[config.mk]
export PLATFORM = asap7
export DESIGN_NAME = traffic_phase_sequencer
export DESIGN_NICKNAME = d
export VERILOG_FILES = /design/src/rtl/traffic_phase_sequencer.sv
export SDC_FILE = /design/constraint.sdc
export NUM_CORES = 1
export LEC_CHECK = 0
export ABC_AREA = 1
export BUFFER_PORTS_ARGS = -buffer_cell BUFx2_ASAP7_75t_R
export CELL_PAD_IN_SITES_DETAIL_PLACEMENT = 0
export CELL_PAD_IN_SITES_GLOBAL_PLACEMENT = 1
export CORE_ASPECT_RATIO = 0.6
export CORE_MARGIN = 3
export CORE_UTILIZATION = 39
export CORNER = BC
export CTS_BUF_LIST = BUFx16f_ASAP7_75t_R
export CTS_CLUSTER_DIAMETER = 30
export DETAILED_ROUTE_END_ITERATION = 8
export GPL_TIMING_DRIVEN = 1
export PLACE_DENSITY = 0.63
export SYNTH_ARGS = -nofsm -noshare
export SYNTH_HDL_FRONTEND = slang
export SYNTH_SLANG_ARGS = --single-unit
[constraint.sdc]
# times in ps, capacitances in fF
create_clock -name CLK -period 406 [get_ports CLK]
set_input_delay 101.5 -clock CLK [delete_from_list [all_inputs] [get_ports CLK]]
set_output_delay 101.5 -clock CLK [all_outputs]
set_load 1 [all_outputs]
[src/rtl/traffic_phase_sequencer.sv]
`default_nettype none
// ============================================================================
// Module   : traffic_phase_sequencer
// Purpose  : Steps an intersection through N_PHASES light phases. Each phase
//            lasts a run-time programmable number of seconds, looked up in
//            one of N_SENSORS+1 duration tables. The table is chosen from the
//            vehicle sensors at the start of every cycle (phase 0 entry).
//            A pedestrian request is latched and stretches PED_PHASE. Phases
//            flagged in HOLD_MASK wait for ext_ok before advancing. An
//            internal prescaler derives the 1-second time base from CLK.
// Ports    : CLK             - clock
//            reset_general_n - asynchronous active-low reset
//            enable_general  - run enable (low returns to IDLE)
//            sensor          - vehicle presence, one bit per approach
//            ped_button      - pedestrian request (sticky once seen)
//            ext_ok          - advance confirmation for hold phases
//            cfg_we/cfg_table/cfg_phase/cfg_time - duration table write port
//            lights          - registered light levels
//            phase           - current phase index
//            table_sel       - active duration table
//            remaining       - whole seconds left in the current phase
//            phase_start     - one-cycle pulse on the first cycle of a phase
//            ped_pending     - pedestrian request latched
//            running         - high while sequencing
// Revision : 1.0 - initial release
// ============================================================================
module traffic_phase_sequencer #(
    parameter int                            N_PHASES      = 8,
    parameter int                            N_LIGHTS      = 9,
    parameter int                            N_SENSORS     = 3,
    parameter int                            TIME_W        = 8,
    parameter int                            TICKS_PER_SEC = 10000,
    parameter logic [N_PHASES*N_LIGHTS-1:0]  LIGHT_PATTERN = '0,
    parameter logic [N_LIGHTS-1:0]           SAFE_LIGHTS   = '0,
    parameter logic [N_PHASES-1:0]           HOLD_MASK     = 8'b1110_0000,
    parameter int                            PED_PHASE     = 4,
    parameter int                            PED_EXTRA     = 10,
    parameter int                            DEFAULT_TIME  = 3,
    localparam int                           PW = (N_PHASES > 1) ? $clog2(N_PHASES) : 1,
    localparam int                           TW = $clog2(N_SENSORS + 1)
) (
    input  logic                 CLK,
    input  logic                 reset_general_n,
    input  logic                 enable_general,
    input  logic [N_SENSORS-1:0] sensor,
    input  logic                 ped_button,
    input  logic                 ext_ok,
    input  logic                 cfg_we,
    input  logic [TW-1:0]        cfg_table,
    input  logic [PW-1:0]        cfg_phase,
    input  logic [TIME_W-1:0]    cfg_time,
    output logic [N_LIGHTS-1:0]  lights,
    output logic [PW-1:0]        phase,
    output logic [TW-1:0]        table_sel,
    output logic [TIME_W-1:0]    remaining,
    output logic                 phase_start,
    output logic                 ped_pending,
    output logic                 running
);

    localparam int                N_TABLES     = N_SENSORS + 1;
    localparam int                PSW          = (TICKS_PER_SEC > 1) ? $clog2(TICKS_PER_SEC) : 1;
    localparam logic [PSW-1:0]    c_PRES_LAST  = PSW'(TICKS_PER_SEC - 1);
    localparam logic [PW-1:0]     c_LAST_PHASE = PW'(N_PHASES - 1);
    localparam logic [PW-1:0]     c_PED_PHASE  = PW'(PED_PHASE);
    localparam logic [TIME_W-1:0] c_TIME_MAX   = '1;
    localparam logic [TIME_W-1:0] c_DEFAULT    = TIME_W'(DEFAULT_TIME);

    typedef enum logic [0:0] {
        ST_IDLE = 1'b0,
        ST_RUN  = 1'b1
    } state_t;

    // ------------------------------------------------------------------
    // Registers
    // ------------------------------------------------------------------
    state_t              r_state;
    logic [PW-1:0]       r_phase;
    logic [TW-1:0]       r_table_sel;
    logic [TIME_W-1:0]   r_remaining;
    logic [PSW-1:0]      r_prescaler;
    logic                r_phase_start;
    logic                r_ped_pending;
    logic                r_running;
    logic [N_LIGHTS-1:0] r_lights;
    logic [TIME_W-1:0]   r_table [N_TABLES][N_PHASES];

    // ------------------------------------------------------------------
    // Combinational helpers
    // ------------------------------------------------------------------
    logic [N_LIGHTS-1:0] w_pattern [N_PHASES];
    logic [TW-1:0]       w_sensor_sel;
    logic [TW-1:0]       w_onehot_idx;
    int                  w_sensor_hits;
    logic                w_cfg_table_ok;
    logic                w_cfg_phase_ok;
    logic                w_done;
    logic                w_hold_ok;
    logic                w_advance;
    logic                w_entry;
    logic [PW-1:0]       w_entry_phase;
    logic [TW-1:0]       w_entry_sel;
    logic [TIME_W-1:0]   w_base;
    logic                w_ped_hit;
    logic                w_ped_clear;
    logic [31:0]         w_sum;
    logic [TIME_W-1:0]   w_load;

    // Unpack the flattened light pattern into one word per phase.
    for (genvar gp = 0; gp < N_PHASES; gp++) begin : g_pattern
        assign w_pattern[gp] = LIGHT_PATTERN[gp*N_LIGHTS +: N_LIGHTS];
    end

    // Writes to a table or phase index that does not exist are dropped.
    // When the index width exactly covers the range the check is trivial.
    if (N_TABLES == (1 << TW)) begin : g_cfg_table_full
        assign w_cfg_table_ok = 1'b1;
    end else begin : g_cfg_table_part
        assign w_cfg_table_ok = (int'(cfg_table) < N_TABLES);
    end

    if (N_PHASES == (1 << PW)) begin : g_cfg_phase_full
        assign w_cfg_phase_ok = 1'b1;
    end else begin : g_cfg_phase_part
        assign w_cfg_phase_ok = (int'(cfg_phase) < N_PHASES);
    end

    // Exactly one sensor active selects table i+1; none or several select 0.
    always_comb begin
        w_sensor_hits = 0;
        w_onehot_idx  = '0;
        for (int i = 0; i < N_SENSORS; i++) begin
            if (sensor[i]) begin
                w_sensor_hits = w_sensor_hits + 1;
                w_onehot_idx  = TW'(i + 1);
            end
        end
        w_sensor_sel = (w_sensor_hits == 1) ? w_onehot_idx : '0;
    end

    // The phase is over on its last tick: either nothing is left, or the
    // final second is about to roll over on this cycle.
    assign w_done    = (r_remaining == '0) ||
                       ((r_remaining == TIME_W'(1)) && (r_prescaler == c_PRES_LAST));
    assign w_hold_ok = !HOLD_MASK[r_phase] || ext_ok;
    assign w_advance = (r_state == ST_RUN) && enable_general && w_done && w_hold_ok;
    assign w_entry   = ((r_state == ST_IDLE) && enable_general) || w_advance;

    // Phase being entered: leaving IDLE or wrapping the cycle both go to 0.
    assign w_entry_phase = ((r_state == ST_IDLE) || (r_phase == c_LAST_PHASE)) ?
                           '0 : (r_phase + PW'(1));

    // Table select is only re-evaluated on the way into phase 0.
    assign w_entry_sel = (w_entry_phase == '0) ? w_sensor_sel : r_table_sel;

    // Duration read uses the table contents before any same-cycle write,
    // so a coincident write only affects later entries.
    assign w_base      = r_table[w_entry_sel][w_entry_phase];
    assign w_ped_hit   = (w_entry_phase == c_PED_PHASE) && r_ped_pending;
    assign w_ped_clear = w_entry && (w_entry_phase == c_PED_PHASE);
    assign w_sum       = 32'(w_base) + (w_ped_hit ? 32'(PED_EXTRA) : 32'd0);
    assign w_load      = (w_sum > 32'(c_TIME_MAX)) ? c_TIME_MAX : w_sum[TIME_W-1:0];

    // ------------------------------------------------------------------
    // Duration tables
    // ------------------------------------------------------------------
    always_ff @(posedge CLK or negedge reset_general_n) begin
        if (!reset_general_n) begin
            for (int t = 0; t < N_TABLES; t++) begin
                for (int p = 0; p < N_PHASES; p++) begin
                    r_table[t][p] <= c_DEFAULT;
                end
            end
        end else if (cfg_we && w_cfg_table_ok && w_cfg_phase_ok) begin
            r_table[cfg_table][cfg_phase] <= cfg_time;
        end
    end

    // ------------------------------------------------------------------
    // Sequencer
    // ------------------------------------------------------------------
    always_ff @(posedge CLK or negedge reset_general_n) begin
        if (!reset_general_n) begin
            r_state       <= ST_IDLE;
            r_phase       <= '0;
            r_table_sel   <= '0;
            r_remaining   <= '0;
            r_prescaler   <= '0;
            r_phase_start <= 1'b0;
            r_ped_pending <= 1'b0;
            r_running     <= 1'b0;
            r_lights      <= SAFE_LIGHTS;
        end else begin
            r_phase_start <= w_entry;
            // A press on the very edge that serves the request re-arms it.
            r_ped_pending <= (r_ped_pending && !w_ped_clear) || ped_button;

            if (w_entry) begin
                r_state     <= ST_RUN;
                r_running   <= 1'b1;
                r_phase     <= w_entry_phase;
                r_table_sel <= w_entry_sel;
                r_remaining <= w_load;
                r_prescaler <= '0;
                r_lights    <= w_pattern[w_entry_phase];
            end else begin
                case (r_state)
                    ST_IDLE: begin
                        r_running <= 1'b0;
                        r_lights  <= SAFE_LIGHTS;
                    end
                    ST_RUN: begin
                        if (!enable_general) begin
                            r_state     <= ST_IDLE;
                            r_running   <= 1'b0;
                            r_phase     <= '0;
                            r_remaining <= '0;
                            r_prescaler <= '0;
                            r_lights    <= SAFE_LIGHTS;
                        end else if (w_done) begin
                            // Waiting for ext_ok: time is up, prescaler frozen.
                            r_remaining <= '0;
                        end else if (r_prescaler == c_PRES_LAST) begin
                            r_prescaler <= '0;
                            r_remaining <= r_remaining - TIME_W'(1);
                        end else begin
                            r_prescaler <= r_prescaler + PSW'(1);
                        end
                    end
                    default: begin
                        r_state <= ST_IDLE;
                    end
                endcase
            end
        end
    end

    assign lights      = r_lights;
    assign phase       = r_phase;
    assign table_sel   = r_table_sel;
    assign remaining   = r_remaining;
    assign phase_start = r_phase_start;
    assign ped_pending = r_ped_pending;
    assign running     = r_running;

endmodule
`default_nettype wire

# --- Word level (Yosys, flattened, before mapping) ---
# Memories as Yosys holds them, arrays and structs flattened.
# Cells that the tools add are included.
classes:
  add_sub_neg: 6
  order_cmp: 8
  eq_ne: 9
  n_mux: 47
  bitwise: 5
  n_reduce_logical: 23
ops:
  columns: ["op", "count"]
  rows:
  - ["$bwmux 256", 1]
  - ["$mux 64", 3]
  - ["$bmux 64 s2", 1]
  - ["$demux 64 s2", 1]
  - ["$mux 8", 9]
  - ["$mux 14", 5]
  - ["$add 32x2->32 const B", 2]
  - ["$mux 32", 2]
  - ["$mux 9", 4]
  - ["$eq 32x2->1 const B", 1]
  - ["$bmux 8 s3", 1]
  - ["$demux 8 s3", 1]
  - ["$pmux 9 s2", 1]
  - ["$add 14x1->14 const B", 1]
  - ["$eq 14x14->1 const B", 1]
  - ["$mux 3", 4]
  - ["$logic_and 1x1->1", 10]
  - ["$add 8x4->9", 1]
  - ["$gt 9x8->1 const B", 1]
  - ["$eq 8x1->1 const B", 1]
  - ["$ge 4x4->1 const B", 2]
  - ["$logic_not 8->1", 1]
  - ["$mux 1", 8]
  - ["$mux 2", 4]
  - ["other kinds (20)", 32]
totals:
  register_bits: 296
  mem_bits_ro: 80
  input_bits: 22
  output_inout_bits: 25
  wordCells: 141
  n_memories: 2
mem_list:
  columns: ["name", "words", "width", "rd", "rd_ports_with_merged_regs", "wr", "line_no", "rtl"]
  rows:
  - ["(no name shown)", 8, 9, 1, 0, 0, "205", "r_lights <= w_pattern[w_entry_phase];"]
  - ["(no name shown)", 8, 1, 1, 0, 0, "145", "assign w_hold_ok = !HOLD_MASK[r_phase] || ext_ok;"]

# --- Longest topological paths before layout ---
# Gate-level depths: netlist of run 1.
depth:
  word_depth: 19
  ltp_mapped: 19
  ltp_nobuf: 18

# --- Worst setup path before layout of run 1 ---
# No wires, ideal clock.
synth_path:
  kind: "input to register"
  from: "input port sensor[0]"
  to: "register r_remaining[0] (netlist: remaining[0])"
  setup_ps: 15.5
  t_arrival_ps: 355.1
  t_required_ps: 390.5
  path_slack_ps: 35.5
  stages: 19
  path_buffers: 2
  cell_sequence: "INVx1 > NAND2x1 > NAND2x1 > INVx1 > NOR2x1 > NOR2x2 > BUFx6f > BUFx6f > NAND2x1 > AO21x1 > NAND3x1 > AOI21x1 > INVx1 > OAI21x1 > OAI21x1 > NAND2x2 > NAND2x1 > OAI21x1 > OAI21x1"
synth_via:
  elab_chain_cells: 19
  word_cells_on_any_way: 22
synth_rtl:
  columns: ["item", "line_no", "rtl"]
  rows:
  - ["from (decl)", "45", "input logic [N_SENSORS-1:0] sensor,"]
  - ["$mux 1", "133", "if (sensor[i]) begin"]
  - ["$add 32x2->32", "134", "w_sensor_hits = w_sensor_hits + 1;"]
  - ["$mux 32", "133", null]
  - ["$add 32x2->32", "134", null]
  - ["$mux 32", "133", null]
  - ["$eq 32x2->1", "138", "w_sensor_sel = (w_sensor_hits == 1) ? w_onehot_idx : '0;"]
  - ["$mux 2 *", "138", null]
  - ["$mux 2 *", "154", "assign w_entry_sel = (w_entry_phase == '0) ? w_sensor_sel : r_table_sel;"]
  - ["$not 2->3 (not written as such) *", "158", "assign w_base = r_table[w_entry_sel][w_entry_phase];"]
  - ["$bmux 64 s2 *", "158", null]
  - ["$mux 64 (not written as such) * (2 in series)", "158", null]
  - ["$bmux 8 s3 *", "158", null]
  - ["$mux 8 (not written as such) * (2 in series)", "158", null]
  - ["$add 8x4->9 *", "161", "assign w_sum = 32'(w_base) + (w_ped_hit ? 32'(PED_EXTRA) : 32'd0);"]
  - ["$gt 9x8->1", "162", "assign w_load = (w_sum > 32'(c_TIME_MAX)) ? c_TIME_MAX : w_sum[TIME_W-1:0];"]
  - ["$mux 8 *", "162", null]
  - ["$mux 8 *", "198", "if (w_entry) begin"]
  - ["to (signal assigned)", "203", "r_remaining <= w_load;"]
  - ["to (signal assigned)", "225", "r_remaining <= r_remaining - TIME_W'(1);"]
  - ["to (decl)", "80", "logic [TIME_W-1:0] r_remaining;"]
# Mark *: on every way between the ends. The rest lies on a longest branch, timed or not. The select of a mux whose other input is x is not followed.
# A chain may end at the register's enable or synchronous reset.

# --- Final worst setup path of run 1 ---
layout_path:
  from: "register r_state"
  to: "register r_remaining[4] (netlist: remaining[4])"
layout_via:
  elab_chain_cells: 16
  word_cells_on_any_way: 28
layout_rtl:
  columns: ["item", "line_no", "rtl"]
  rows:
  - ["from (decl)", "77", "state_t r_state;"]
  - ["from (signal assigned)", "184", "r_state <= ST_IDLE;"]
  - ["from (signal assigned)", "199", "r_state <= ST_RUN;"]
  - ["from (signal assigned)", "214", "r_state <= ST_IDLE;"]
  - ["$not 1->1", "147, 150", null]
  - ["$logic_or 1x1->1", "150", "assign w_entry_phase = ((r_state == ST_IDLE) || (r_phase == c_LAST_PHASE)) ?"]
  - ["$mux 3", "150", null]
  - ["$logic_not 3->1", "154", null]
  - ["$mux 2", "154", null]
  - ["$not 2->3 (not written as such)", "158", null]
  - ["$bmux 64 s2", "158", null]
  - ["$mux 64 (not written as such) (2 in series)", "158", null]
  - ["$bmux 8 s3", "158", null]
  - ["$mux 8 (not written as such) (2 in series)", "158", null]
  - ["$add 8x4->9", "161", null]
  - ["$gt 9x8->1", "162", null]
  - ["$mux 8", "162", null]
  - ["$mux 8", "198", null]
# Parallel ways exist; a longest one is shown, timed or not. The select of a mux whose other input is x is not followed.

==> key figures, run 1 <==
Global route
  • Vias in the first global route: 15055
  • Global-route wire length before repair: between 9000 and 10000 µm
  • Largest net degree at the start of global routing: 63
  • Global Route Usage Sum: 7.85%
  • Grt ovf: 0

Final layout
  • Post-Layout Cell Count: 2374
  • Post-route cell area: 275 µm²
  • Footprint of the multi-input gates: 120 µm²
  • FF/Latch Area: 109 µm²
  • Ant diodes: 0
  • Share of cells above drive strength 1: between 10% and 20%
  • Net count, final: 2209
  • Filler cells: 3301
  • Final Util: 43.9%
  • Commonest cells after routing, fill and taps aside: 287 x DFFASRHQNx1, 287 x TIEHIx1, 262 x AO21x1
  • P&R area growth vs syn: 10.2%

Drt
  • Vias per std cell: roughly 7.5
  • WL M3: 2800 µm
  • Highest metal used: M5
  • Routed Wire Length: 6560 µm
  • DR WL/cell: between 2 and 3 µm
  • Routed Antenna Nets: 0
  • DRC errors left: 0
  • M4 WL post-DR: 605 µm
  • Pre-antenna DRT Iters: 4
  • DR vias: 17781
  • DR iter-0 viols: around 420
  • Routed M2 length: 3010 µm

Timing
  • Worst hold margin: 38.6 ps
  • Fin. Hold Viols: 0
  • Final setup viols: 0
  • Max-slew violation count: 0
  • Achievable Freq: 2.72 GHz
  • RSZ-0062 raised after global routing: no
  • Tcrit/Tclk final: approximately nine tenths
  • Fin Setup TNS: 0 ps
  • Final min period: about 370 ps
  • Clock skew: 6.23 ps
  • Max-slew headroom: 54.2%
  • Measured slew at the worst slew-check pin: between 100 and 150 ps

Clock network
  • TritonCTS buffer count: 17
  • Cts hold-fix bufs: 0
  • Post-CTS Resized: 0
  • Clock Tree Buf Depth: 3
  • Reg clk slew, reported paths: 15 ps
  • Postcts setup bufs: 0
  • CTS tree: built
  • Root Buffer: BUFx16f
  • Clk sink count: 287
  • Skew-Pair Late Insertion Delay: 59 ps
  • H-tree Lvls: 1

Critical path
  • CP Data Arrival Time: roughly 420 ps
  • Required time worst endpoint: 456 ps
  • Worst Setup End Kind: flip-flop
  • FF-to-FF Start: r_state$_DFF_PN0_
  • Critical path type: reg2reg
  • Setup crit start kind: flip-flop
  • Origin of the worst setup path: r_state$_DFF_PN0_
  • Maximum fanout along the worst path: 30
  • FF-to-FF setup slack: 39 ps

Synth
  • Top cell type's share of synthesized area: 43.6%
  • Mapped Cells: 1890
  • Avg Cell Area, Syn: 0.132 µm²
  • Register area share after synthesis: 43.6%
  • Yosys top cell by area: DFFASRHQNx1
  • FF+latch count, synth: 287
  • Mapped Area: 249 µm²
  • Synthesis Warnings: 1
  • Top post-synthesis cells by area: DFFASRHQNx1 44%, AO21x1 9.2%, NOR2x1 8.5%
  • Number of distinct library cells after synthesis: 32

Status
  • Status: complete, no violations

Place
  • Dpl hpwl: ~4600 µm
  • Placed inst area: around 270 µm²
  • PortBufs: 37
  • Routability Congestion: between 0.5 and 0.6
  • Dpl cells: ~2300

Die
  • Die Wd: ~39 µm
  • Initial Util: 39.9%
  • Die ar.: a little under 0.001 mm²
  • FP Rows: 71
  • I/O pins: 47
  • Chip height: 25.6 µm
  • CORE AREA: 625 µm²

Power and ir drop
  • Switch share: 37.5%
  • VDD IR max: 5.85 mV
  • P_leak: 0.127 µW
  • Flop pwr share: 38.7%
  • P_sw: 1220 µW
  • Clock share of power: 24.4%
  • Pint: roughly 2000 µW
  • Comb pwr share: a little under two fifths
  • Pwr Density: 11800 mW/mm²

Min path
  • Hold Path Class: reg2reg
  • Hold Crit Start: r_prescaler[12]$_DFFE_PN0P_

Flow run
  • Max Cap Violations: 0
worst max-delay path, cell delays in order, from the launching register on:
cell	delay, ps
DFFASRHQNx1	52
INVx2	21
NAND2x2	33
BUFx6f	32
NOR2x1	12
AO21x1	20
AND2x2	16
AOI211x1	18
OAI21x1	12
AOI21x1	25
INVx1	13
OAI21x1	11
OAI21x1	18
NAND2x2	23
NAND2x1	10
OAI21x1	11
OAI21x1	10
routing by layer:
metal | track usage (%) | vias to the layer above
M4 | 1.98 | 80
M3 | 13.8 | 939
M7 | 0 | -
M5 | 1.09 | 0
M6 | 0 | 0
M2 | 21.5 | 10402
M1 | - | 6360
Yosys cell counts, drive strengths merged:
cell,n
XOR2,5
DFFASRHQN,287
AND3,30
XNOR2,1
AO221,4
AND5,1
OR4,5
INV,257
AND2,24
AOI211,24
AND4,1
OAI21,130
AOI21,106
TIEHI,1
NAND3,6
OR5,1
AOI22,3
OAI22,2
TIELO,1
AO21,262
AO32,4
NAND2,229
OA21,135
BUF,126
NOR2,244
NOR3,1
final cells by class:
class	count	share of cell area (%)
clock buffer	17	1.98
tie	296	4.71
clock inverter	11	0.329
sequential	287	39.6
timing repair buffer	110	3.88
multi-input combinational	1218	43.5
tap	178	1.89
inverter	257	4.11
power by group through the flow:
stage | Clock (µW) | Sequential (µW) | Combinational (µW)
after global placement | 0 | 1280 | 1190
final | 794 | 1260 | 1200
after detailed placement | 0 | 1280 | 1190
after global routing | 835 | 1270 | 1260
after CTS | 803 | 1260 | 1200
after floorplan | 0 | 1260 | 992
flip-flops by register name (all words and copies together) (netlist names):
signal	count
phase	3
running	1
r_state	1
table_sel	2
r_table	256
phase_start	1
remaining	8
ped_pending	1
r_prescaler	14
stage by stage:
step	worst slack, ps	power (µW)
2_1_floorplan	35.5	2250
3_3_place_gp	1.01	2470
3_5_place_dp	-1.63	2470
4_1_cts	43.0	3260
5_1_grt	22.3	3360
6_report	38.5	3250
cell families after synthesis:
| family | count (synthesis) | synth area share [%] |
|---|---|---|
| XOR/XNOR | 6 | 0.386 |
| buffers and inverters | 383 | 8.43 |
| flip-flops | 287 | 43.6 |
| AO/OA/AOI/OAI | 670 | 28.2 |
| AND/OR/NAND/NOR | 542 | 19.4 |
| other | 2 | 0.0351 |
path summary, 6_finish.rpt:
path | end | depth (start not counted)
setup / recovery | remaining[4]$_DFFE_PN0P_ | 16
hold / removal | r_prescaler[12]$_DFFE_PN0P_ | 1
setup reg to reg | remaining[4]$_DFFE_PN0P_ | 16
hold reg to reg | r_prescaler[12]$_DFFE_PN0P_ | 1
max in group asynchronous | r_table[1]$_DFFE_PN1P_ | 2
min in group asynchronous | r_table[117]$_DFFE_PN0P_ | 1
No activity file was read; power rests on OpenSTA's default activity.
==> run 2: changes to the inputs <==
Settings changed: BUFFER_PORTS_ARGS -buffer_cell BUFx2_ASAP7_75t_R to unset, DONT_BUFFER_PORTS set to 1, PLACE_DENSITY 0.63 to 0.62.
==> run 2 against run 1 <==
Sequential power barely moved. Critical path depth grew 1. Count of clock-buffer cells in the layout unchanged. Largest cell class unchanged. Clock power is 1% higher. Register-to-register slack got worse by 23 ps. Final area is 1.5% lower. Largest power group unchanged. First-iteration DRC count is 10% lower. Critical endpoint is now remaining[0]$_DFFE_PN0P_. Sequential share of layout area up 0.61 points. Core utilization is 0.67 points lower.
==> key figures, run 2 (synthesis gave the netlist of run 1 again) <==
Status
  • Status: complete, no violations (unchanged)

Drt
  • DR iter-0 viols: 374 (was 417)
  • Vias per std cell: 7.57 (was 7.49)
  • Pre-antenna DRT Iters: 3 (was 4)
  • DRC errors left: 0 (unchanged)
  • DR WL/cell: 2.78 µm (was 2.76 µm)
  • DR vias: 17535 (was 17781)
  • Routed Antenna Nets: 0 (unchanged)
  • Routed Wire Length: 6440 µm (was 6560 µm)

Clock network
  • Postcts setup bufs: 0 (unchanged)
  • Clk sink count: 287 (unchanged)
  • Root Buffer: BUFx16f (unchanged)
  • Reg clk slew, reported paths: 13 ps (was 15 ps)
  • CTS tree: built (unchanged)
  • Post-CTS Resized: 0 (unchanged)
  • Skew-Pair Late Insertion Delay: 60 ps (was 59 ps)
  • TritonCTS buffer count: 17 (unchanged)
  • H-tree Lvls: 1 (unchanged)
  • Clock Tree Buf Depth: 3 (unchanged)
  • Cts hold-fix bufs: 0 (unchanged)

Power and ir drop
  • Pwr Density: 11800 mW/mm² (about the same)
  • VDD IR max: 5.30 mV (was 5.85 mV)
  • P_leak: 0.124 µW (was 0.127 µW)

Die
  • Die Wd: 38.6 µm (unchanged)
  • CORE AREA: 625 µm² (unchanged)
  • Initial Util: 39.9% (unchanged)
  • Die ar.: 989 µm² (unchanged)
  • I/O pins: 47 (unchanged)
  • FP Rows: 71 (unchanged)
  • Chip height: 25.6 µm (unchanged)

Global route
  • Vias in the first global route: 14661 (was 15055)
  • Global Route Usage Sum: 7.66% (was 7.85%)
  • Largest net degree at the start of global routing: 148 (was 63)
  • Grt ovf: 0 (unchanged)
  • Global-route wire length before repair: 9370 µm (was 9630 µm)

Final layout
  • Share of cells above drive strength 1: 11.7% (was 14.0%)
  • Largest reg by FF count: r_table (unchanged)
  • Net count, final: 2151 (was 2209)
  • Max reg flops: 256 (unchanged)
  • P&R area growth vs syn: 8.51% (was 10.2%)
  • Ant diodes: 0 (unchanged)
  • Commonest cells after routing, fill and taps aside: 287 x DFFASRHQNx1, 287 x TIEHIx1, 262 x AO21x1 (unchanged)

Critical path
  • Maximum fanout along the worst path: 25 (was 30)
  • CP Data Arrival Time: 430 ps (was 418 ps)
  • Critical path's slowest cell: DFFASRHQNx1 (unchanged)
  • Origin of the worst setup path: phase[0]$_DFFE_PN0P_ (was r_state$_DFF_PN0_)
  • Worst-path cell chain: NOR2x1 > AOI21x1 > NAND2x1 > OAI21x1 > INVx3 > BUFx6f > AOI21x1 > NOR2x1 > AOI21x1 > AOI21x1 > INVx1 > OAI21x1 > OAI21x1 > NAND2x2 > NAND2x1 > OAI21x1 > OAI21x1 (was INVx2 > NAND2x2 > BUFx6f > NOR2x1 > AO21x1 > AND2x2 > AOI211x1 > OAI21x1 > AOI21x1 > INVx1 > OAI21x1 > OAI21x1 > NAND2x2 > NAND2x1 > OAI21x1 > OAI21x1)
  • Worst Setup End Kind: flip-flop (unchanged)
  • FF-to-FF Start: phase[0]$_DFFE_PN0P_ (was r_state$_DFF_PN0_)
  • Required time worst endpoint: 446 ps (was 456 ps)
  • Setup crit start kind: flip-flop (unchanged)
  • Critical Path Most Common Cell: OAI21x1 (unchanged)
  • Critical path type: reg2reg (unchanged)
  • Crit-path max cell delay: 59 ps (was 52 ps)

Timing
  • Clock skew: 6.83 ps (was 6.23 ps)
  • Max-slew headroom: 15.1% (was 54.2%)
  • Fin Setup TNS: 0 ps (unchanged)
  • Final min period: 390 ps (was 367 ps)
  • Max-slew violation count: 0 (unchanged)
  • Setup WS post-layout: 15.9 ps (was 38.5 ps)
  • Tcrit/Tclk final: 96.1% (was 90.5%)
  • RSZ-0062 raised after global routing: no (unchanged)
  • Measured slew at the worst slew-check pin: 272 ps (was 147 ps)
  • Fin. Hold Viols: 0 (unchanged)
  • Worst hold margin: 25.7 ps (was 38.6 ps)
  • Achievable Freq: 2.56 GHz (was 2.72 GHz)
  • Final setup viols: 0 (unchanged)

Place
  • PortBufs: 0 (was 37)
  • Dpl hpwl: 4430 µm (was 4570 µm)
  • Pre-CTS setup slack: 2.30 ps (was -1.63 ps)
  • Routability Congestion: 0.562 (was 0.563)

Min path
  • Hold Path Class: in2async (was reg2reg)

Flow run
  • Max Cap Violations: 0 (unchanged)
-- run 2: changes by cell type in the layout (fill, tap and decap cells not counted), sizes merged --
cell,change
BUF,-58
INV,+1
-- run 2: worst paths after layout --
path	to	depth (start not counted)	slack [ps]
setup / recovery	remaining[0]$_DFFE_PN0P_	17	16
hold / removal	running$_DFFE_PN0P_	0	26
setup reg to reg	remaining[0]$_DFFE_PN0P_	17	16
hold reg to reg	r_prescaler[12]$_DFFE_PN0P_	1	40
max in group asynchronous	r_table[232]$_DFFE_PN1P_	3	88
min in group CLK	r_state$_DFF_PN0_	0	33
-- run 2: worst max-delay path: cells and delay by family, from the launching register on --
family	cells	cell delay (ps)
AO/OA/AOI/OAI	9	144
AND/OR/NAND/NOR	5	77
buffers and inverters	3	62
flip-flops	1	59
-- run 2: report_power, final --
| part | total [µW] | switching (µW) | internal [µW] |
|---|---|---|---|
| Combinational | 1150 | 677 | 470 |
| Clock | 802 | 406 | 396 |
| Sequential | 1260 | 116 | 1140 |
-- run 2: area by class of cell --
class                   count  area [µm²]
clock inverters            12        1.02
fillers                  3311         355
repair buffers             52        6.36
inverters                 257        11.3
tie cells                 296        12.9
flip-flops and latches    287         109
well taps                 178        5.19
clock buffers              17        5.45
multi-input cells        1218         120
-- run 2: routing by layer --
layer	wire length (µm)	track usage, %
M6	0	0
M7	0	0
M2	2990	20.8
M5	136	1.01
M3	2740	13.5
M4	576	2.10
-- run 2: through the flow --
stage                     std cells  power (µW)  util, %  cell area, µm²
final                          2317        3210     43.3             271
after global routing           2317        3310     43.3             271
after CTS                      2316        3220     43.2             270
after detailed placement       2287        2420     42.2             264
after global placement         2287        2410     42.2             264
after floorplan                2184        2250        -             262
==> run 3: changes to the inputs <==
Settings changed: CORE_UTILIZATION 39 to 52, PLACE_DENSITY 0.62 to 0.8.
==> run 3 against run 2 <==
The run now ends with slew limit unresolved. Critical path depth unchanged. Flip-flop and latch count unchanged. First-iteration DRC count grew 23%. Clock power is 2.6% lower. Sequential share of layout area up 0.15 points. Worst setup slack gained 22 ps. Combinational power hardly changed. Critical path type unchanged. Largest power group unchanged.
==> key figures, run 3 (synthesis gave the netlist of run 1 again) <==
Clock network
  • H-tree Lvls: 1 (unchanged)
  • Reg clk slew, reported paths: 16 ps (was 13 ps)
  • Root Buffer: BUFx16f (unchanged)
  • Clock Tree Buf Depth: 3 (unchanged)
  • CTS tree: built (unchanged)
  • Post-CTS Resized: 0 (unchanged)
  • Clk sink count: 287 (unchanged)
  • TritonCTS buffer count: 16 (was 17)
  • Postcts setup bufs: 0 (unchanged)
  • Cts hold-fix bufs: 0 (unchanged)
  • Skew-Pair Late Insertion Delay: 61 ps (was 60 ps)

Global route
  • Grt ovf: 0 (unchanged)
  • Global-route wire length before repair: 9060 µm (was 9370 µm)
  • Global Route Usage Sum: 8.99% (was 7.66%)
  • Vias in the first global route: 15015 (was 14661)
  • Largest net degree at the start of global routing: 89 (was 148)

Final layout
  • P&R area growth vs syn: 8.10% (was 8.51%)
  • Net count, final: 2156 (was 2151)
  • Share of cells above drive strength 1: 12.0% (was 11.7%)
  • Commonest cells after routing, fill and taps aside: 287 x DFFASRHQNx1, 287 x TIEHIx1, 262 x AO21x1 (unchanged)
  • Final Util: 58.0% (was 43.3%)
  • Max reg flops: 256 (unchanged)
  • Largest reg by FF count: r_table (unchanged)
  • Post-Layout Cell Count: 2297 (was 2317)
  • Ant diodes: 0 (unchanged)

Critical path
  • Critical path's slowest cell: DFFASRHQNx1 (unchanged)
  • Setup crit start kind: flip-flop (unchanged)
  • Critical path type: reg2reg (unchanged)
  • Worst Setup End Kind: flip-flop (unchanged)
  • Critical Path Most Common Cell: OAI21x1 (unchanged)
  • Required time worst endpoint: 459 ps (was 446 ps)
  • Crit-path max cell delay: 61 ps (was 59 ps)
  • CP Data Arrival Time: 421 ps (was 430 ps)
  • Worst-path cell chain: NOR2x1 > AOI21x1 > NOR2x2 > NOR2x2 > BUFx6f > NOR2x1 > AO21x1 > OAI21x1 > OAI21x1 > AOI21x1 > AOI21x1 > NAND2x1 > NOR2x1 > NAND2x2 > NAND2x1 > OAI21x1 > OAI21x1 (was NOR2x1 > AOI21x1 > NAND2x1 > OAI21x1 > INVx3 > BUFx6f > AOI21x1 > NOR2x1 > AOI21x1 > AOI21x1 > INVx1 > OAI21x1 > OAI21x1 > NAND2x2 > NAND2x1 > OAI21x1 > OAI21x1)
  • Maximum fanout along the worst path: 29 (was 25)

Drt
  • DRC errors left: 0 (unchanged)
  • DR iter-0 viols: 460 (was 374)
  • DR vias: 17815 (was 17535)
  • M4 WL post-DR: 853 µm (was 576 µm)
  • WL M3: 2660 µm (was 2740 µm)
  • Pre-antenna DRT Iters: 4 (was 3)
  • Routed Antenna Nets: 0 (unchanged)
  • Routed M2 length: 2430 µm (was 2990 µm)
  • Vias per std cell: 7.76 (was 7.57)
  • DR WL/cell: 2.64 µm (was 2.78 µm)
  • Routed Wire Length: 6060 µm (was 6440 µm)

Timing
  • Measured slew at the worst slew-check pin: 322 ps (was 272 ps)
  • Fin. Hold Viols: 0 (unchanged)
  • Fin Setup TNS: 0 ps (unchanged)
  • Max-slew headroom: -0.742% (was 15.1%)
  • Max-slew violation count: 11 (was 0)
  • RSZ-0062 raised after global routing: no (unchanged)
  • Worst hold margin: 32.7 ps (was 25.7 ps)
  • Achievable Freq: 2.72 GHz (was 2.56 GHz)
  • Final setup viols: 0 (unchanged)
  • Clock skew: 8.69 ps (was 6.83 ps)
  • Tcrit/Tclk final: 90.7% (was 96.1%)
  • Final min period: 368 ps (was 390 ps)
  • Setup WS post-layout: 37.8 ps (was 15.9 ps)

Place
  • Dpl hpwl: 4260 µm (was 4430 µm)
  • PortBufs: 0 (unchanged)
  • Dpl cells: 2269 (was 2287)
  • Routability Congestion: 0.602 (was 0.562)
  • Pre-CTS setup slack: 5.40 ps (was 2.30 ps)

Power and ir drop
  • VDD IR max: 4.57 mV (was 5.30 mV)
  • P_leak: 0.123 µW (was 0.124 µW)
  • Pwr Density: 11800 mW/mm² (about the same)

Status
  • Failing checks: slew limit
  • Status: finished, violations left (was complete, no violations)

Die
  • FP Rows: 61 (was 71)
  • CORE AREA: 465 µm² (was 625 µm²)
  • Die ar.: 787 µm² (was 989 µm²)
  • Die Wd: 34.3 µm (was 38.6 µm)
  • Initial Util: 53.6% (was 39.9%)
  • I/O pins: 47 (unchanged)
  • Chip height: 23.0 µm (was 25.6 µm)

Flow run
  • Max Cap Violations: 0 (unchanged)

Min path
  • Hold Path Class: in2reg (was in2async)
## run 3: cell count changes in the layout (fill, tap and decap cells not counted)
| cell | delta |
|---|---|
| BUFx3 | +7 |
| BUFx24 | -2 |
| INVx2 | +2 |
| INVx3 | -2 |
| BUFx16f | -1 |
| BUFx6f | +1 |
| CKINVDCx10 | -1 |
| CKINVDCx12 | +1 |
| INVx1 | -1 |
| INVx11 | +1 |
## run 3: worst max-delay path: cells and delay by family (launching register included)
kind / cells / cell delay, ps
compound gates: 8 / 121
simple gates: 8 / 137
flops: 1 / 61
buf+inv: 1 / 30
## run 3: cell type report
type | count | area, µm²
clock buffers | 16 | 5.13
inverters | 257 | 11.3
repair buffers | 58 | 6.24
flip-flops and latches | 287 | 109
clock inverters | 12 | 1.18
fillers | 2554 | 196
tie cells | 296 | 12.9
multi-input cells | 1218 | 120
well taps | 153 | 4.46
## run 3: path summary, 6_finish.rpt
kind | from | end | slack [ps] | cells past startpoint
hold reg to reg | r_prescaler[12]$_DFFE_PN0P_ | r_prescaler[12]$_DFFE_PN0P_ | 38 | 1
max in group asynchronous | reset_general_n | r_table[105]$_DFFE_PN1P_ | 153 | 2
setup reg to reg | phase[0]$_DFFE_PN0P_ | remaining[2]$_DFFE_PN0P_ | 38 | 17
min in group asynchronous | reset_general_n | r_table[166]$_DFFE_PN0P_ | 38 | 1
hold / removal | enable_general | r_state$_DFF_PN0_ | 33 | 0
setup / recovery | phase[0]$_DFFE_PN0P_ | remaining[2]$_DFFE_PN0P_ | 38 | 17
## run 3: stage by stage
step,cell area (µm²),power (µW)
3_3_place_gp,263,2410
3_5_place_dp,263,2420
6_report,270,3190
4_1_cts,270,3190
5_1_grt,270,3290
2_1_floorplan,262,2250
## run 3: metal layers
metal | vias to the layer above | global-route usage (%)
M7 | - | 0
M1 | 6255 | -
M4 | 110 | 2.58
M6 | 0 | 0
M5 | 2 | 1.04
M3 | 1360 | 16.2
M2 | 10088 | 24.1
## run 3: power by group
group | switching [µW] | internal [µW]
sequential | 118 | 1140
combinational | 684 | 470
clock | 403 | 378
